The PDK used here is ASAP7 with modified .lib files: the timing, capacitance and power values were changed, while the .lef, .gds and wire RC files are unchanged. All results below are for the modified .lib, and differ from what the original PDK gives.

## src/rtl/mult_div_seq.sv

```systemverilog
// Multicycle signed MULT/DIV sequencer owning the CPU Hi/Lo pair: radix-2 shift-add multiply and
// restoring divide, one iteration per clock. Define MULTDIV_UNSIGNED_EN to add the uns port.
module mult_div_seq #(
   parameter int unsigned WIDTH = 32
) (
   input  logic             clk,
   input  logic             reset,
   input  logic             start,
   input  logic             op,
`ifdef MULTDIV_UNSIGNED_EN
   input  logic             uns,
`endif
   input  logic [WIDTH-1:0] a_in,
   input  logic [WIDTH-1:0] b_in,
   output logic             busy,
   output logic             done,
   output logic             div_zero,
   output logic [WIDTH-1:0] hi_out,
   output logic [WIDTH-1:0] lo_out
);

   localparam int unsigned CW = $clog2(WIDTH + 1);

   typedef enum logic [2:0] {StIdle, StMul, StDiv, StFix, StDone} state_e;

   state_e           state_q;
   logic             op_q;
   logic             sign_a_q;
   logic             sign_b_q;
   logic [CW-1:0]    cnt_q;
   logic [WIDTH-1:0] opnd_q;
   logic [WIDTH-1:0] acc_hi_q;
   logic [WIDTH-1:0] acc_lo_q;

   logic             uns_sel;
`ifdef MULTDIV_UNSIGNED_EN
   assign uns_sel = uns;
`else
   assign uns_sel = 1'b0;
`endif

   logic             a_neg;
   logic             b_neg;
   logic [WIDTH-1:0] a_abs;
   logic [WIDTH-1:0] b_abs;
   logic [WIDTH:0]   mul_sum;
   logic [WIDTH:0]   mul_sel;
   logic [WIDTH:0]   div_shift;
   logic [WIDTH:0]   div_diff;
   logic             div_ge;
   logic [2*WIDTH-1:0] prod;
   logic [2*WIDTH-1:0] prod_fix;
   logic [WIDTH-1:0] quo_fix;
   logic [WIDTH-1:0] rem_fix;
   logic             sign_diff;

   always_comb begin
      a_neg     = a_in[WIDTH-1] & ~uns_sel;
      b_neg     = b_in[WIDTH-1] & ~uns_sel;
      // Negating the most negative value wraps to itself, which is its exact magnitude unsigned.
      a_abs     = a_neg ? -a_in : a_in;
      b_abs     = b_neg ? -b_in : b_in;
      mul_sum   = {1'b0, acc_hi_q} + {1'b0, opnd_q};
      mul_sel   = acc_lo_q[0] ? mul_sum : {1'b0, acc_hi_q};
      div_shift = {acc_hi_q, acc_lo_q[WIDTH-1]};
      div_diff  = div_shift - {1'b0, opnd_q};
      div_ge    = div_shift >= {1'b0, opnd_q};
      sign_diff = sign_a_q ^ sign_b_q;
      prod      = {acc_hi_q, acc_lo_q};
      prod_fix  = sign_diff ? -prod : prod;
      quo_fix   = sign_diff ? -acc_lo_q : acc_lo_q;
      rem_fix   = sign_a_q ? -acc_hi_q : acc_hi_q;
   end

   always_ff @(posedge clk or negedge reset) begin
      if (!reset) begin
         state_q  <= StIdle;
         op_q     <= 1'b0;
         sign_a_q <= 1'b0;
         sign_b_q <= 1'b0;
         cnt_q    <= '0;
         opnd_q   <= '0;
         acc_hi_q <= '0;
         acc_lo_q <= '0;
         busy     <= 1'b0;
         done     <= 1'b0;
         div_zero <= 1'b0;
         hi_out   <= '0;
         lo_out   <= '0;
      end else begin
         done     <= 1'b0;
         div_zero <= 1'b0;
         case (state_q)
            StIdle, StDone: begin
               if (start) begin
                  op_q     <= op;
                  sign_a_q <= a_neg;
                  sign_b_q <= b_neg;
                  cnt_q    <= CW'(WIDTH);
                  acc_hi_q <= '0;
                  // MUL: multiplier shifts through acc_lo; DIV: dividend shifts out of acc_lo.
                  acc_lo_q <= op ? a_abs : b_abs;
                  opnd_q   <= op ? b_abs : a_abs;
                  if (op && (b_in == '0)) begin
                     state_q  <= StDone;
                     busy     <= 1'b0;
                     done     <= 1'b1;
                     div_zero <= 1'b1;
                  end else begin
                     state_q <= op ? StDiv : StMul;
                     busy    <= 1'b1;
                  end
               end else begin
                  state_q <= StIdle;
                  busy    <= 1'b0;
               end
            end
            StMul: begin
               acc_hi_q <= mul_sel[WIDTH:1];
               acc_lo_q <= {mul_sel[0], acc_lo_q[WIDTH-1:1]};
               cnt_q    <= cnt_q - CW'(1);
               if (cnt_q == CW'(1)) state_q <= StFix;
            end
            StDiv: begin
               acc_hi_q <= div_ge ? div_diff[WIDTH-1:0] : div_shift[WIDTH-1:0];
               acc_lo_q <= {acc_lo_q[WIDTH-2:0], div_ge};
               cnt_q    <= cnt_q - CW'(1);
               if (cnt_q == CW'(1)) state_q <= StFix;
            end
            StFix: begin
               if (op_q) begin
                  hi_out <= rem_fix;
                  lo_out <= quo_fix;
               end else begin
                  hi_out <= prod_fix[2*WIDTH-1:WIDTH];
                  lo_out <= prod_fix[WIDTH-1:0];
               end
               state_q <= StDone;
               busy    <= 1'b0;
               done    <= 1'b1;
            end
            default: begin
               state_q <= StIdle;
               busy    <= 1'b0;
            end
         endcase
      end
   end

endmodule
```

## config.mk

```make
export PLATFORM = asap7
export DESIGN_NAME = mult_div_seq
export DESIGN_NICKNAME = d
export VERILOG_FILES = /design/src/rtl/mult_div_seq.sv
export SDC_FILE = /design/constraint.sdc
export NUM_CORES = 1
export LEC_CHECK = 0
export BC_NLDM_LIB_FILES = /design/modified/asap7sc7p5t_AO_RVT_FF_nldm_211120.lib /design/modified/asap7sc7p5t_INVBUF_RVT_FF_nldm_220122.lib /design/modified/asap7sc7p5t_OA_RVT_FF_nldm_211120.lib /design/modified/asap7sc7p5t_SIMPLE_RVT_FF_nldm_211120.lib /design/modified/asap7sc7p5t_SEQ_RVT_FF_nldm_220123.lib
export BUFFER_PORTS_ARGS = -buffer_cell BUFx2_ASAP7_75t_R
export CAP_MARGIN = 25
export CORE_MARGIN = 1
export CORE_UTILIZATION = 35
export CORNER = BC
export CTS_CLUSTER_SIZE = 14
export DETAILED_ROUTE_END_ITERATION = 7
export GPL_TIMING_DRIVEN = 0
export PLACE_DENSITY = 0.62
export SLEW_MARGIN = 0
export SYNTH_ARGS = -nofsm -noshare
export SYNTH_HDL_FRONTEND = slang
export SYNTH_SLANG_ARGS = --single-unit
export TNS_END_PERCENT = 30
```

## constraint.sdc

```tcl
# times in ps, capacitances in fF
create_clock -name clk -period 350 [get_ports clk]
set_input_delay 35 -clock clk [delete_from_list [all_inputs] [get_ports clk]]
set_output_delay 35 -clock clk [all_outputs]
set_load 2 [all_outputs]
```

## asap7_excerpts/config.mk

```make
# Some lines of asap7/config.mk
# A value set with ?= is a default, which the design's own settings replace.
export DONT_USE_CELLS          = *x1p*_ASAP7* *xp*_ASAP7*
export DONT_USE_CELLS          += SDF* ICG*
export IO_PLACER_H             ?= M4
export IO_PLACER_V             ?= M5
export MIN_ROUTING_LAYER       ?= M2
export MIN_CLK_ROUTING_LAYER   ?= M4
export MAX_ROUTING_LAYER       ?= M7
```

## asap7_excerpts/tech.lef

```lef
# Some lines of asap7/lef/asap7_tech_1x_201209.lef
LAYER M2
  TYPE ROUTING ;
  DIRECTION HORIZONTAL ;
  WIDTH 0.018 ;
  PITCH 0.045 0.036 ;
END M2
LAYER M3
  TYPE ROUTING ;
  DIRECTION VERTICAL ;
  PITCH 0.036 ;
  WIDTH 0.018 ;
END M3
LAYER M4
  TYPE ROUTING ;
  DIRECTION HORIZONTAL ;
  PITCH 0.048 ;
  WIDTH 0.024 ;
END M4
LAYER M5
  TYPE ROUTING ;
  DIRECTION VERTICAL ;
  PITCH 0.048 ;
  WIDTH 0.024 ;
END M5
LAYER M6
  TYPE ROUTING ;
  DIRECTION HORIZONTAL ;
  PITCH 0.064 ;
  WIDTH 0.032 ;
END M6
LAYER M7
  TYPE ROUTING ;
  DIRECTION VERTICAL ;
  PITCH 0.064 ;
  WIDTH 0.032 ;
  TYPE ROUTING ;
  DIRECTION VERTICAL ;
END M7
# Some lines of asap7/lef/asap7sc7p5t_28_R_1x_220121a.lef
SITE asap7sc7p5t
  CLASS CORE ;
  SIZE 0.054 BY 0.270 ;
END asap7sc7p5t
```

## asap7_excerpts/setRC.tcl

```tcl
# Some lines of asap7/setRC.tcl
# Resistance in kohm and capacitance in fF, per um of wire. Final timing uses extracted values instead.
set_layer_rc -layer M2 -resistance 4.62311E-02 -capacitance 1.84542E-01
set_layer_rc -layer M3 -resistance 3.63251E-02 -capacitance 1.53955E-01
set_layer_rc -layer M4 -resistance 2.03083E-02 -capacitance 1.89434E-01
set_layer_rc -layer M5 -resistance 1.93005E-02 -capacitance 1.71593E-01
set_layer_rc -layer M6 -resistance 1.18619E-02 -capacitance 1.76146E-01
set_layer_rc -layer M7 -resistance 1.25311E-02 -capacitance 1.47030E-01
set_wire_rc -signal -resistance 3.23151E-02 -capacitance 1.73323E-01
set_wire_rc -clock -resistance 5.13971E-02 -capacitance 1.44549E-01
```

## asap7_excerpts/modified/cells.lib

```liberty
/* Modified .lib (not the original ASAP7 values) */
/* Excerpt of the modified library that the flow read. It holds, for a selection of cell families,
   the type with the most instances after synthesis of the first run. It also covers part of the
   worst setup path after synthesis of the first run. Some of that path's arcs have their delay
   table, with only the index points near the path's slews and loads. Where several tables fit an
   arc's edges, the slowest sets its delay; tables that set no delay on this path are left out.
   Further tables are examples, with their first few index points only. All files have the units and
   conditions of the first. Other cells, attributes and tables are omitted. */
/* /design/modified/asap7sc7p5t_AO_RVT_FF_nldm_211120.lib (modified) */
library (asap7sc7p5t_AO_RVT_FF_nldm_211120) {
  delay_model : table_lookup;
  capacitive_load_unit (1,ff);
  leakage_power_unit : "1pW";
  time_unit : "1ps";
  voltage_unit : "1V";
  nom_voltage : 0.77;
  lu_table_template (delay_template_7x7_x1) {
    variable_1 : input_net_transition;
    variable_2 : total_output_net_capacitance;
  }
  power_lut_template (power_template_7x7_x1) {
    variable_1 : input_transition_time;
    variable_2 : total_output_net_capacitance;
  }
  cell (AO21x1_ASAP7_75t_R) {
    area : 0.08748;
    leakage_power () {
      value : 50.8494;
    }
    pin (Y) {
      direction : output;
      function : "(A1 * A2) + (B)";
      max_capacitance : 46.08;
      internal_power () {
        related_pin : "B";
        when : "(!A1 * !A2)";
        rise_power (power_template_7x7_x1) {
          index_1 ("5, 10, 20");
          index_2 ("0.72, 1.44");
          values ( \
            "0.140756, 0.147378", \
            "0.133998, 0.139447", \
            "0.13004, 0.13498" \
          );
        }
      }
    }
    pin (A1) {
      direction : input;
      capacitance : 0.595208;
    }
    pin (A2) {
      direction : input;
      capacitance : 0.608806;
    }
    pin (B) {
      direction : input;
      capacitance : 0.609084;
    }
  }
  cell (AOI21x1_ASAP7_75t_R) {
    area : 0.11664;
    pin (Y) {
      direction : output;
      function : "(!A1 * !B) + (!A2 * !B)";
      max_capacitance : 23.04;
      timing () {
        related_pin : "B";
        timing_sense : negative_unate;
        timing_type : combinational;
        when : "(A1 * !A2)";
        cell_rise (delay_template_7x7_x1) {
          index_1 ("5, 10");
          index_2 ("0.36, 0.72, 1.44");
          values ( \
            "6.4506, 7.42277, 9.28088", \
            "7.88903, 8.8637, 10.7433" \
          );
        }
      }
    }
    pin (A1) {
      direction : input;
      capacitance : 1.1902;
    }
    pin (A2) {
      direction : input;
      capacitance : 1.04618;
    }
    pin (B) {
      direction : input;
      capacitance : 1.19196;
    }
  }
}
/* /design/modified/asap7sc7p5t_INVBUF_RVT_FF_nldm_220122.lib (modified) */
library (asap7sc7p5t_INVBUF_RVT_FF_nldm_211120) {
  lu_table_template (delay_template_7x7_x1) {
    variable_1 : input_net_transition;
    variable_2 : total_output_net_capacitance;
  }
  cell (BUFx2_ASAP7_75t_R) {
    area : 0.0729;
    leakage_power () {
      value : 40.8799;
    }
    pin (Y) {
      direction : output;
      function : "A";
      max_capacitance : 92.16;
    }
    pin (A) {
      direction : input;
      capacitance : 0.403929;
    }
  }
  cell (BUFx6f_ASAP7_75t_R) {
    area : 0.1458;
    pin (Y) {
      direction : output;
      function : "A";
      max_capacitance : 184.32;
      timing () {
        related_pin : "A";
        timing_sense : positive_unate;
        timing_type : combinational;
        cell_fall (delay_template_7x7_x1) {
          index_1 ("5, 10, 20");
          index_2 ("2.88, 5.76, 11.52");
          values ( \
            "13.9945, 15.9516, 19.2404", \
            "16.0381, 17.9809, 21.294", \
            "19.7287, 21.7016, 24.954" \
          );
        }
      }
    }
    pin (A) {
      direction : input;
      capacitance : 0.933212;
    }
  }
  cell (INVx1_ASAP7_75t_R) {
    area : 0.04374;
    leakage_power () {
      value : 14.6773;
    }
    pin (Y) {
      direction : output;
      function : "!A";
      max_capacitance : 46.08;
      timing () {
        related_pin : "A";
        timing_sense : negative_unate;
        timing_type : combinational;
        cell_rise (delay_template_7x7_x1) {
          index_1 ("5, 10, 20");
          index_2 ("0.72, 1.44, 2.88");
          values ( \
            "3.75808, 5.18704, 7.98518", \
            "4.82754, 6.40386, 9.18939", \
            "6.34103, 8.43486, 11.7342" \
          );
        }
      }
    }
    pin (A) {
      direction : input;
      capacitance : 0.492276;
    }
  }
}
/* /design/modified/asap7sc7p5t_OA_RVT_FF_nldm_211120.lib (modified) */
library (asap7sc7p5t_OA_RVT_FF_nldm_211120) {
  lu_table_template (delay_template_7x7_x1) {
    variable_1 : input_net_transition;
    variable_2 : total_output_net_capacitance;
  }
  cell (OA211x2_ASAP7_75t_R) {
    area : 0.11664;
    pin (Y) {
      direction : output;
      function : "(A1 * B * C) + (A2 * B * C)";
      max_capacitance : 92.16;
      timing () {
        related_pin : "B";
        timing_sense : positive_unate;
        timing_type : combinational;
        when : "(A1 * A2 * C)";
        cell_fall (delay_template_7x7_x1) {
          index_1 ("5, 10, 20");
          index_2 ("1.44, 2.88");
          values ( \
            "18.6668, 20.7684", \
            "19.8228, 21.922", \
            "22.106, 24.2082" \
          );
        }
      }
    }
    pin (A1) {
      direction : input;
      capacitance : 0.519519;
    }
    pin (A2) {
      direction : input;
      capacitance : 0.547602;
    }
    pin (B) {
      direction : input;
      capacitance : 0.419536;
    }
    pin (C) {
      direction : input;
      capacitance : 0.429371;
    }
  }
  cell (OA21x2_ASAP7_75t_R) {
    area : 0.10206;
    leakage_power () {
      value : 59.1965;
    }
    pin (Y) {
      direction : output;
      function : "(A1 * B) + (A2 * B)";
      max_capacitance : 92.16;
    }
    pin (A1) {
      direction : input;
      capacitance : 0.593623;
    }
    pin (A2) {
      direction : input;
      capacitance : 0.62255;
    }
    pin (B) {
      direction : input;
      capacitance : 0.610868;
    }
  }
}
/* /design/modified/asap7sc7p5t_SIMPLE_RVT_FF_nldm_211120.lib (modified) */
library (asap7sc7p5t_SIMPLE_RVT_FF_nldm_250407) {
  lu_table_template (delay_template_7x7) {
    variable_1 : input_net_transition;
    variable_2 : total_output_net_capacitance;
  }
  power_lut_template (power_template_7x7) {
    variable_1 : input_transition_time;
    variable_2 : total_output_net_capacitance;
  }
  cell (AND2x2_ASAP7_75t_R) {
    area : 0.08748;
    cell_leakage_power : 77.6811;
    leakage_power () {
      value : 77.6811;
    }
    pin (Y) {
      direction : output;
      function : "(A * B)";
      max_capacitance : 92.16;
      timing () {
        related_pin : "A";
        timing_sense : positive_unate;
        timing_type : combinational;
        cell_rise (delay_template_7x7) {
          index_1 ("5, 10, 20");
          index_2 ("1.44, 2.88");
          values ( \
            "10.9948, 12.8775", \
            "11.7287, 13.6096", \
            "13.0384, 14.9293" \
          );
        }
      }
    }
    pin (A) {
      direction : input;
      capacitance : 0.441111;
    }
    pin (B) {
      direction : input;
      capacitance : 0.450069;
    }
  }
  cell (MAJx2_ASAP7_75t_R) {
    area : 0.13122;
    cell_leakage_power : 82.0775;
    leakage_power () {
      value : 82.0775;
    }
    pin (Y) {
      direction : output;
      function : "(A * B) + (A * C) + (B * C)";
      max_capacitance : 92.16;
      timing () {
        related_pin : "A";
        timing_sense : positive_unate;
        timing_type : combinational;
        cell_rise (delay_template_7x7) {
          index_1 ("5, 10");
          index_2 ("1.44, 2.88");
          values ( \
            "12.057, 13.9224", \
            "13.1049, 14.9674" \
          );
        }
      }
    }
    pin (A) {
      direction : input;
      capacitance : 0.686493;
    }
    pin (B) {
      direction : input;
      capacitance : 1.30073;
    }
    pin (C) {
      direction : input;
      capacitance : 1.12014;
    }
  }
  cell (NAND2x1_ASAP7_75t_R) {
    area : 0.08748;
    cell_leakage_power : 46.0044;
    leakage_power () {
      value : 46.0044;
    }
    pin (Y) {
      direction : output;
      function : "(!A) + (!B)";
      max_capacitance : 46.08;
      timing () {
        related_pin : "A";
        timing_sense : negative_unate;
        timing_type : combinational;
        cell_rise (delay_template_7x7) {
          index_1 ("5, 10");
          index_2 ("0.72, 1.44");
          values ( \
            "6.51415, 8.19605", \
            "7.89094, 9.58289" \
          );
        }
      }
    }
    pin (A) {
      direction : input;
      capacitance : 0.960292;
    }
    pin (B) {
      direction : input;
      capacitance : 0.961689;
    }
  }
  cell (NOR2x1_ASAP7_75t_R) {
    area : 0.08748;
    cell_leakage_power : 30.7348;
    leakage_power () {
      value : 30.7348;
    }
    pin (Y) {
      direction : output;
      function : "(!A * !B)";
      max_capacitance : 46.08;
      timing () {
        related_pin : "A";
        timing_sense : negative_unate;
        timing_type : combinational;
        cell_rise (delay_template_7x7) {
          index_1 ("5, 10, 20");
          index_2 ("0.72, 1.44, 2.88");
          values ( \
            "6.93307, 8.86336, 12.6387", \
            "8.1784, 10.1703, 13.9646", \
            "9.78279, 12.1577, 16.3737" \
          );
        }
      }
    }
    pin (A) {
      direction : input;
      capacitance : 0.762608;
    }
    pin (B) {
      direction : input;
      capacitance : 0.772933;
    }
  }
  cell (OR3x1_ASAP7_75t_R) {
    area : 0.08748;
    cell_leakage_power : 47.3244;
    leakage_power () {
      value : 47.3244;
    }
    pin (Y) {
      direction : output;
      function : "(A) + (B) + (C)";
      max_capacitance : 46.08;
      timing () {
        related_pin : "C";
        timing_sense : positive_unate;
        timing_type : combinational;
        cell_fall (delay_template_7x7) {
          index_1 ("10, 20");
          index_2 ("0.72, 1.44, 2.88");
          values ( \
            "17.744, 19.9508, 23.6128", \
            "19.2083, 21.405, 25.0687" \
          );
        }
      }
    }
    pin (A) {
      direction : input;
      capacitance : 0.457587;
    }
    pin (B) {
      direction : input;
      capacitance : 0.429231;
    }
    pin (C) {
      direction : input;
      capacitance : 0.452388;
    }
  }
  cell (OR4x2_ASAP7_75t_R) {
    area : 0.11664;
    pin (Y) {
      direction : output;
      function : "(A) + (B) + (C) + (D)";
      max_capacitance : 92.16;
      timing () {
        related_pin : "C";
        timing_sense : positive_unate;
        timing_type : combinational;
        cell_fall (delay_template_7x7) {
          index_1 ("10, 20, 40");
          index_2 ("1.44, 2.88");
          values ( \
            "27.5566, 30.374", \
            "29.0439, 31.8602", \
            "31.9482, 34.7701" \
          );
        }
      }
    }
    pin (A) {
      direction : input;
      capacitance : 0.459867;
    }
    pin (B) {
      direction : input;
      capacitance : 0.429779;
    }
    pin (C) {
      direction : input;
      capacitance : 0.428178;
    }
    pin (D) {
      direction : input;
      capacitance : 0.4408;
    }
  }
  cell (TIEHIx1_ASAP7_75t_R) {
    area : 0.04374;
    cell_leakage_power : 0.44972;
    leakage_power () {
      value : 0.44972;
    }
    pin (H) {
      direction : output;
      function : "1";
    }
  }
  cell (XNOR2x2_ASAP7_75t_R) {
    area : 0.16038;
    cell_leakage_power : 95.7063;
    leakage_power () {
      value : 95.7063;
    }
    pin (Y) {
      direction : output;
      function : "(A * B) + (!A * !B)";
      max_capacitance : 92.16;
      timing () {
        related_pin : "A";
        timing_sense : non_unate;
        timing_type : combinational;
        cell_rise (delay_template_7x7) {
          index_1 ("5, 10, 20");
          index_2 ("1.44, 2.88");
          values ( \
            "14.9294, 16.5619", \
            "15.7613, 17.3977", \
            "17.2173, 18.8516" \
          );
        }
      }
      internal_power () {
        related_pin : "B";
        rise_power (power_template_7x7) {
          index_1 ("5, 10");
          index_2 ("1.44, 2.88, 5.76");
          values ( \
            "1.7297, 1.757, 1.78016", \
            "1.71318, 1.73884, 1.76342" \
          );
        }
      }
    }
    pin (A) {
      direction : input;
      capacitance : 1.13635;
    }
    pin (B) {
      direction : input;
      capacitance : 1.06506;
    }
  }
}
/* /design/modified/asap7sc7p5t_SEQ_RVT_FF_nldm_220123.lib (modified) */
library (asap7sc7p5t_SEQ_RVT_FF_nldm_220123) {
  lu_table_template (delay_template_7x7) {
    variable_1 : input_net_transition;
    variable_2 : total_output_net_capacitance;
  }
  power_lut_template (passive_power_template_7x1) {
    variable_1 : input_transition_time;
  }
  cell (DFFASRHQNx1_ASAP7_75t_R) {
    area : 0.37908;
    leakage_power () {
      value : 110.589;
    }
    pin (QN) {
      direction : output;
      function : "IQN";
      max_capacitance : 46.08;
      timing () {
        related_pin : "CLK";
        timing_sense : non_unate;
        timing_type : rising_edge;
        cell_rise (delay_template_7x7) {
          index_1 ("5, 10, 20");
          index_2 ("0.72, 1.44");
          values ( \
            "29.9246, 32.7854", \
            "31.1518, 34.0208", \
            "33.3451, 36.2145" \
          );
        }
      }
    }
    pin (CLK) {
      direction : input;
      capacitance : 0.508184;
      internal_power () {
        when : "(!D * !RESETN * !SETN * !QN)";
        rise_power (passive_power_template_7x1) {
          index_1 ("5, 10, 20");
          values ( \
            "0.47499, 0.468117, 0.46146" \
          );
        }
      }
    }
    pin (D) {
      direction : input;
      capacitance : 0.629663;
    }
    pin (RESETN) {
      direction : input;
      capacitance : 0.810938;
    }
    pin (SETN) {
      direction : input;
      capacitance : 1.1761;
    }
    ff (IQN,IQNN) {
      clear : "!SETN";
      clocked_on : "CLK";
      next_state : "!D";
      preset : "!RESETN";
    }
  }
}
```

# results with the modified .lib
* After elaboration in Yosys (flattened, before gate mapping)
Cells that the tools add are included.
** Storage, ports and cells
- Output and inout port bits :: 67
- Register bits after elaboration :: 175
- Logic and storage cells :: 69
- Input port bits :: 68
** Cells by class
- Add/subtract/negate cells :: 8
- $lt $le $gt $ge :: 1
- Reduce and logical (&&, ||, !) cells :: 10
- Equal/unequal tests :: 7
- Muxes and demuxes :: 29
- Bitwise operators :: 1
** Operators by type and width (number)
- $mux 32 :: 11
- $pmux 32 s3 :: 2
- $neg 32->32 :: 4
- $mux 64 :: 1
- $neg 64->64 :: 1
- $add 32x32->33 :: 1
- $ge 33x32->1 :: 1
- $mux 33 :: 1
- $logic_not 32->1 :: 1
- $sub 32x32->32 :: 1
- $pmux 6 s2 :: 1
- $mux 3 :: 3
- $pmux 3 s3 :: 1
- $eq 3x2->1 const B :: 2
- $eq 6x1->1 const B :: 1
- $mux 6 :: 1
- $reduce_and 2->1 :: 3
- $sub 6x1->6 const B :: 1
- $mux 1 :: 5
- $pmux 1 s2 :: 2
- $reduce_or 2->1 :: 2
- $eq 3x1->1 const B :: 1
- $eq 3x3->1 const B :: 1
- $logic_not 3->1 :: 1
- 7 further kinds :: 7

* Logic depth before layout (Yosys ltp)
Gate-level depths: netlist of the first run.
- Depth in word-level cells :: 5
- Depth in mapped cells :: 14
- Mapped depth without buffers :: 13

* Worst setup path before layout of the first run
Ideal clock, no wire load.
- Kind :: input -> register
- From :: input a_in[0]
- To :: register opnd_q[31]
- Buffers on the path :: 1
- Stages :: 11
- Setup slack :: 56.9 ps
- Setup time :: 12.3 ps
- Data arrival time :: 280.8 ps
- Required time :: 337.7 ps
- Path through :: BUFx6f -> OR5x1 -> OR4x2 -> OR5x1 -> OR4x2 -> OR5x1 -> OR3x1 -> OR3x1 -> OR2x2 -> OA211x2 -> AOI21x1
** Between the ends
- Word-level cells in the longest chain between the ends :: 3
** Ends and longest elaborated chain
- start: declaration :: RTL line 13 : input logic [WIDTH-1:0] a_in,
- $neg 32->32 :: RTL line 61 : a_abs = a_neg ? -a_in : a_in;
- $mux 32 :: RTL line 61
- $mux 32 :: RTL line 103 : opnd_q <= op ? b_abs : a_abs;
- end signal: assignment :: RTL line 103
- end: declaration :: RTL line 31 : logic [WIDTH-1:0] opnd_q;
No other way between the ends.
A chain may end at the register's enable or synchronous reset.

* Final worst setup path of the first run
- From :: register acc_hi_q[1]
- To :: register acc_hi_q[7]
** Between the ends
- Word-level cells in the longest chain between the ends :: 3
- Elaborated cells on any way between the ends :: 6
- Those cells by class :: add/sub: 2; order compare: 1; mux: 3
** Ends and longest elaborated chain
- start: declaration :: RTL line 32 : logic [WIDTH-1:0] acc_hi_q;
- start signal: assignment :: RTL line 119 : acc_hi_q <= mul_sel[WIDTH:1];
- start signal: assignment :: RTL line 125 : acc_hi_q <= div_ge ? div_diff[WIDTH-1:0] : div_shift[WIDTH-1:0];
- $sub 32x32->32 (tied with other cells) :: RTL line 66 : div_diff = div_shift - {1'b0, opnd_q};
- $mux 32 / $mux 33 (equally long branches) :: RTL line 125, 64
- $pmux 32 s3 (*) :: RTL line 93 : case (state_q)
Mark *: on every way between the ends. The rest lies on a longest branch, timed or not.

* The excerpt's cells in the synthesized netlist of the first run
** Cells by type
- XNOR2x2 :: number 212, area of all instances 34.001 µm²
- AO21x1 :: number 202, area of all instances 17.671 µm²
- AND2x2 :: number 188, area of all instances 16.446 µm²
- INVx1 :: number 176, area of all instances 7.698 µm²
- DFFASRHQNx1 :: number 175, area of all instances 66.339 µm²
- BUFx2 :: number 174, area of all instances 12.685 µm²
- OA21x2 :: number 136, area of all instances 13.880 µm²
- NAND2x1 :: number 120, area of all instances 10.498 µm²
- OR3x1 :: number 73, area of all instances 6.386 µm²
- OA211x2 :: number 71, area of all instances 8.281 µm²
- NOR2x1 :: number 43, area of all instances 3.762 µm²
- AOI21x1 :: number 31, area of all instances 3.616 µm²
- MAJx2 :: number 26, area of all instances 3.412 µm²
- OR4x2 :: number 2, area of all instances 0.233 µm²
- BUFx6f :: number 1, area of all instances 0.146 µm²
- TIEHIx1 :: number 1, area of all instances 0.044 µm²
- other types (30) :: number 502, area of all instances 63.452 µm²
- all cells :: number 2133, area of all instances 268.549 µm²

* Slew, load and delay along the worst setup path after synthesis of the first run
Ideal clock, no wire load.
** Start of the path
- Kind :: input -> register
- Input arrival :: 35.0 ps
** Arc by arc
- BUFx6f :: timing arc A -> Y, edges fall -> fall, slew at the input 0.0 ps, fanout 6, load capacitance 3.79 fF, arc delay 12.6 ps
- OR5x1 :: timing arc B -> Y, edges fall -> fall, slew at the input 7.9 ps, fanout 4, load capacitance 2.47 fF, arc delay 30.1 ps
- OR4x2 :: timing arc D -> Y, edges fall -> fall, slew at the input 17.7 ps, fanout 6, load capacitance 3.18 fF, arc delay 32.1 ps
- OR5x1 :: timing arc D -> Y, edges fall -> fall, slew at the input 14.4 ps, fanout 3, load capacitance 1.79 fF, arc delay 31.9 ps
- OR4x2 :: timing arc C -> Y, edges fall -> fall, slew at the input 14.7 ps, fanout 4, load capacitance 2.43 fF, arc delay 30.2 ps
- OR5x1 :: timing arc E -> Y, edges fall -> fall, slew at the input 12.6 ps, fanout 3, load capacitance 1.52 fF, arc delay 31.1 ps
- OR3x1 :: timing arc C -> Y, edges fall -> fall, slew at the input 13.5 ps, fanout 2, load capacitance 1.41 fF, arc delay 20.4 ps
- OR3x1 :: timing arc C -> Y, edges fall -> fall, slew at the input 10.3 ps, fanout 2, load capacitance 0.80 fF, arc delay 18.0 ps
- OR2x2 :: timing arc B -> Y, edges fall -> fall, slew at the input 7.7 ps, fanout 1, load capacitance 0.41 fF, arc delay 13.1 ps
- OA211x2 :: timing arc B -> Y, edges fall -> fall, slew at the input 4.8 ps, fanout 1, load capacitance 1.19 fF, arc delay 18.2 ps
- AOI21x1 :: timing arc B -> Y, edges fall -> rise, slew at the input 7.8 ps, fanout 1, load capacitance 0.63 fF, arc delay 8.0 ps
** End of the path
- Data arrival time :: 280.8 ps
- Required time :: 337.7 ps
- Setup slack :: 56.9 ps

# results with the modified .lib
==> impl_metrics.env, run 1 <==
export IMPL_insertion_delay_ps=71
export IMPL_p_int_uw=7840
export IMPL_synth_xor_area_share_pct=16.1
export IMPL_leakagePower_uw=0.113
export IMPL_final_cell_area_um2=304
export IMPL_grt_max_degree=67
export IMPL_clkPwrFrac_pct=7.9
export IMPL_place_port_buffers=131
export IMPL_fin_crit_sh_pct=93.2
export IMPL_cts_max_path_buffers=2
export IMPL_fmax_ghz=3.07
export IMPL_io_pins=135
export IMPL_power_switching_uw=4390
export IMPL_ys_async_sr_fraction_pct=100
export IMPL_die_w_um=29.7
export IMPL_critPathKind="register to register"
export IMPL_min_period_ps=326
export IMPL_place_hpwl_um=6770
export IMPL_h_tree_depth=4
export IMPL_synth_cell_types=46
export IMPL_syn2layout_area_growth_pct=13.1
export IMPL_final_antenna_net_count=0
export IMPL_cp_start_kind="register"
export IMPL_via_count=22300
export IMPL_syn_inst=2133
export IMPL_crit_fanout=10
export IMPL_swShare_pct=35.9
export IMPL_synth_compound_area_share_pct=28.0
export IMPL_synth_comb_area_leader="compound AO/OA/AOI/OAI gates"
export IMPL_postLayoutCoreUtil_pct=39.9
export IMPL_power_uw=12200
export IMPL_die_y_um=29.7
export IMPL_via_per_inst=8.12
export IMPL_tns_ps=0
export IMPL_grt_pass1_wl_um=12000
export IMPL_drt_initial_drc_count=579
export IMPL_setup_viol=0
export IMPL_core_rowCount=102
export IMPL_end_kind="register"
export IMPL_grt_pass1_vias=19500
export IMPL_power_density_nw_per_um2=40300
export IMPL_required_ps=412
export IMPL_hold_path_class="input pin to register"
export IMPL_dr_wl_m4_um=1050
export IMPL_synth_simple_gate_area_share_pct=21.8
export IMPL_comb_power_share_pct=75.7
export IMPL_routedWlPerCell_um=3.05
export IMPL_core_area_um2=761
export IMPL_highest_layer="M6"
export IMPL_totalWireLength_um=8350
export IMPL_gp_congestion=0.633
export IMPL_numCtsBuffers=17
export IMPL_max_cap_violations=0
export IMPL_cts_root_buf="BUFx8"
export IMPL_rsz0062_at_grt="false"
export IMPL_synth_adder_area_share_pct=1.42
export IMPL_cts_resized=0
export IMPL_remaining_drc_errors=0
export IMPL_final_cell_mix="316 x BUFx2, 212 x XNOR2x2, 202 x AO21x1"
export IMPL_start_util_pct=35.3
export IMPL_hold_viol=0
export IMPL_pwr_share_seq_pct=16.4
export IMPL_clkTransAtPathRegs_ps=14
export IMPL_avgSynthCellArea_um2=0.126
export IMPL_drt_m2_wl_um=3070
export IMPL_layout_commonest_cell="BUFx2"
export IMPL_drive_gt1_share_pct=46.8
export IMPL_run_status="completed"
export IMPL_ys_warn_count=1
export IMPL_dieArea_um2=882
export IMPL_slew_viol_final=0
export IMPL_worst_ep_arrival_time_ps=388
export IMPL_skew_ps=7.87
export IMPL_worstMarginPinSlew_ps=167
export IMPL_synthFlopType="DFFASRHQNx1"
export IMPL_grt_usage_pct=11.2
export IMPL_ys_seq_area_share_pct=24.7
export IMPL_clock_sinks=175
export IMPL_maxSlewHeadroom_pct=47.9
export IMPL_antenna_cells=0
export IMPL_tritoncts="built"
export IMPL_layout_nets=2541
export IMPL_ys_seq_elements=175
export IMPL_syn_area_um2=269
export IMPL_dr_pass1_iters=5
export IMPL_overflow=0
export IMPL_wl_m3_um=3990
export IMPL_dpl_cell_area_um2=294
export IMPL_irDropWorstVdd_uv=10300
## registers in the layout (all words and copies together) (netlist names)
| register | flops |
|---|---|
| acc_hi_q | 32 |
| acc_lo_q | 32 |
| busy | 1 |
| cnt_q | 6 |
| div_zero | 1 |
| done | 1 |
| hi_out | 32 |
| lo_out | 32 |
| op_q | 1 |
| opnd_q | 32 |
| sign_a_q | 1 |
| sign_b_q | 1 |
| state_q | 3 |
## per-layer routing
layer	global-route usage [%]	vias up
M3	22.2	1685
M4	3.79	201
M5	2.36	6
M7	0.0313	-
M1	-	7901
M2	26.1	12500
M6	0	0
## worst max-delay path, cell delays in order, from the launching register on
cell and delay (ps):
DFFASRHQNx1 31, BUFx3 23, INVx1 20, AO21x1 21, OA222x2 20, AO221x1 27
AND2x2 17, AO221x1 19, BUFx3 22, NOR2x1 21, BUFx2 41, OAI21x1 6
AO32x1 25, AO21x1 19
## worst paths after layout
kind | from | end | slack, ps | cells after the start
worst max-delay path | acc_hi_q[1]$_DFFE_PN0P_ | acc_hi_q[7]$_DFFE_PN0P_ | 24 | 13
worst min-delay path | b_in[26] | opnd_q[26]$_DFFE_PN0P_ | 4 | 4
worst max register to register | acc_hi_q[1]$_DFFE_PN0P_ | acc_hi_q[7]$_DFFE_PN0P_ | 24 | 13
worst min register to register | hi_out[17]$_DFFE_PN0P_ | hi_out[17]$_DFFE_PN0P_ | 36 | 2
max in group asynchronous | reset | lo_out[24]$_DFFE_PN0P_ | 221 | 4
min in group asynchronous | reset | acc_hi_q[12]$_DFFE_PN0P_ | 10 | 3
## timing repair
action / 4_1_cts / 5_1_grt
hold buffers: 12 / 0
setup buffers: 0 / 0
hold endpoints to repair: 54 / 0
## area by class of cell
| class | instances | area [um^2] |
|---|---|---|
| Buffer | 185 | 13.8 |
| Clock buffer | 17 | 5.31 |
| Clock inverter | 15 | 3.56 |
| Fill cell | 3772 | 458 |
| Inverter | 176 | 7.70 |
| Multi-Input combinational cell | 1596 | 181 |
| Sequential cell | 175 | 66.3 |
| Tap cell | 256 | 7.46 |
| Tie cell | 175 | 7.65 |
| Timing Repair Buffer | 145 | 11.1 |
## cell usage after synthesis (all sizes together) (10+ instances only)
master,count,area [um^2]
MAJ,26,3.41
AND4,57,5.82
NOR2,43,3.76
XNOR2,212,34.0
OA21,136,13.9
AND3,74,6.47
OR4,15,1.56
AO22,27,3.54
AOI21,31,3.62
OR2,45,3.94
OA211,71,8.28
AO32,22,2.57
DFFASRHQN,175,66.3
OR3,75,6.65
AO221,32,4.67
AO21,202,17.7
NAND2,120,10.5
AND2,188,16.4
OAI21,41,4.78
OA22,33,4.81
AOI211,16,2.80
XOR2,57,9.14
BUF,185,13.8
INV,176,7.70
OA31,10,2.19
## stage by stage
step / hold WS, ps / cells / setup WS, ps
floorplan: 21.3 / 2307 / 56.9
global placement: 36.2 / 2694 / 9.70
detailed placement: 36.0 / 2696 / 24.3
CTS: 0.398 / 2740 / 27.5
global route: 0.339 / 2740 / 15.6
finish: 4.13 / 2740 / 23.8
## power groups by stage
stage | registers [uW] | clock network, uW | logic, uW
final | 2010 | 963 | 9250
after global routing | 2030 | 998 | 9510
after CTS | 2010 | 970 | 9170
after detailed placement | 2030 | 0 | 9150
after global placement | 2050 | 0 | 9100
after floorplan | 2000 | 0 | 7970
## cells by family after synthesis
group,Yosys count
compound gates,656
simple gates,643
buf+inv,361
xor+xnor,269
flops,175
fa+ha+maj,28
other cells,1
(Power assumes the default switching activity.)
==> run 2, diff against run 1 <==
Settings changed: PLACE_DENSITY 0.62 to unset, PLACE_DENSITY_LB_ADDON set to 0.1, RECOVER_POWER set to 100.
# results with the modified .lib
==> run 2 against run 1 <==
Compared with the run above: clock power is 5% higher; global-route usage is 0.63 points higher; sequential power hardly changed; critical path depth stayed put; maximum frequency is 1.5% lower; largest cell class unchanged; largest power group unchanged.
==> impl_metrics.env, run 2 (synthesis gave the netlist of run 1 again) <==
export IMPL_core_area_um2=761
export IMPL_irDropWorstVdd_uv=10100
export IMPL_layout_commonest_cell="BUFx2"
export IMPL_cts_resized=0
export IMPL_hold_viol=0
export IMPL_via_count=22100
export IMPL_startpoint="acc_hi_q[0]$_DFFE_PN0P_"
export IMPL_worstMarginPinSlew_ps=318
export IMPL_totalWireLength_um=8830
export IMPL_required_ps=412
export IMPL_fin_crit_sh_pct=94.6
export IMPL_insertion_delay_ps=70
export IMPL_layout_nets=2544
export IMPL_cts_root_buf="BUFx8"
export IMPL_r2r_start="acc_hi_q[0]$_DFFE_PN0P_"
export IMPL_dr_pass1_iters=4
export IMPL_power_density_nw_per_um2=40500
export IMPL_syn2layout_area_growth_pct=13.1
export IMPL_cts_max_path_buffers=2
export IMPL_crit_fanout=10
export IMPL_remaining_drc_errors=0
export IMPL_rsz0062_at_grt="false"
export IMPL_place_hpwl_um=7160
export IMPL_grt_pass1_wl_um=12400
export IMPL_grt_pass1_vias=19100
export IMPL_grt_max_degree=61
export IMPL_skew_ps=6.33
export IMPL_die_y_um=29.7
export IMPL_routedWlPerCell_um=3.22
export IMPL_min_period_ps=331
export IMPL_maxSlewHeadroom_pct=0.730
export IMPL_crit_path_end="acc_hi_q[7]$_DFFE_PN0P_"
export IMPL_gp_congestion=0.631
export IMPL_leakagePower_uw=0.113
export IMPL_whs_ps=4.32
export IMPL_dieArea_um2=882
export IMPL_clock_sinks=175
export IMPL_r2r_cells=13
export IMPL_clkTransAtPathRegs_ps=15
export IMPL_rrSetupSlack_ps=19
export IMPL_run_status="completed"
export IMPL_fillers=4027
export IMPL_start_util_pct=35.3
export IMPL_setup_viol=0
export IMPL_hold_path_class="input pin to register"
export IMPL_end_kind="register"
export IMPL_fmax_ghz=3.02
export IMPL_drt_initial_drc_count=438
export IMPL_core_rowCount=102
export IMPL_via_per_inst=8.06
export IMPL_hp_start="a_in[11]"
export IMPL_overflow=0
export IMPL_drive_gt1_share_pct=46.8
export IMPL_slew_viol_final=0
export IMPL_r2r_end="acc_hi_q[7]$_DFFE_PN0P_"
export IMPL_cp_start_kind="register"
export IMPL_tns_ps=0
export IMPL_dpl_cell_area_um2=294
export IMPL_h_tree_depth=4
export IMPL_place_port_buffers=131
export IMPL_final_antenna_net_count=0
export IMPL_grt_usage_pct=11.8
export IMPL_die_w_um=29.7
export IMPL_hold_buffers=14
export IMPL_tritoncts="built"
export IMPL_antenna_cells=0
export IMPL_numCtsBuffers=17
export IMPL_cts_setup_buffers=0
export IMPL_critPathKind="register to register"
export IMPL_worst_ep_arrival_time_ps=393
export IMPL_final_cell_mix="323 x BUFx2, 212 x XNOR2x2, 202 x AO21x1"
export IMPL_max_cap_violations=0
export IMPL_final_cell_area_um2=304
export IMPL_io_pins=135
[run 2: cell count changes in the layout (fill, tap and decap cells not counted), sizes merged]
cell	previous run	this run
BUF	347	350
[run 2: area by class of cell]
class,instances,area [um^2],area share [%]
tie cells,175,7.65,2.52
flip-flops and latches,175,66.3,21.8
clock inverters,15,4.13,1.36
multi-input cells,1596,181,59.5
clock buffers,17,5.31,1.75
inverters,176,7.70,2.53
plain buffers,185,13.7,4.51
well taps,256,7.46,2.46
repair buffers,148,10.8,3.56
[run 2: worst max-delay path: stages, from the launching register on]
cell,delay [ps]
DFFASRHQNx1,31
BUFx3,25
INVx1,21
AO21x1,21
OA222x2,20
AO221x1,27
AND2x2,17
AO221x1,19
BUFx3,22
NOR2x1,21
BUFx2,43
OAI21x1,7
AO32x1,24
AO21x1,20
[run 2: metrics by stage]
stage	total power [uW]	worst slack [ps]	std cells	utilization [%]
finish	12300	18.8	2743	39.9
global route	12700	7.63	2743	39.9
CTS	12300	25.4	2742	40.0
detailed placement	11300	23.9	2696	38.6
global placement	11300	-5.97	2694	38.5
floorplan	9970	56.9	2307	-
[run 2: worst min-delay path by stage]
stage                     cells after the start  slack (ps)                 endpoint
after floorplan                               0          21  acc_hi_q[0]$_DFFE_PN0P_
after global placement                        2          36    lo_out[0]$_DFFE_PN0P_
after CTS                                     4        0.05   opnd_q[31]$_DFFE_PN0P_
after detailed placement                      2          37    lo_out[0]$_DFFE_PN0P_
after global routing                          4           1   opnd_q[11]$_DFFE_PN0P_
final                                         4           4   opnd_q[11]$_DFFE_PN0P_
[run 2: power by group]
part           internal (uW)  switching [uW]  total (uW)
registers               1840             171        2010
clock network            616             394        1010
logic                   5390            3900        9300
total                   7850            4470       12300
[run 2: routing by layer]
metal  share of wire, %  GRT usage [%]  wire length (um)
M5                  2.2           2.25               194
M6                    0              0                 0
M7                    0              0                 0
M4                  8.0           2.57               709
M2                   42           29.3              3720
M3                   48           23.2              4200
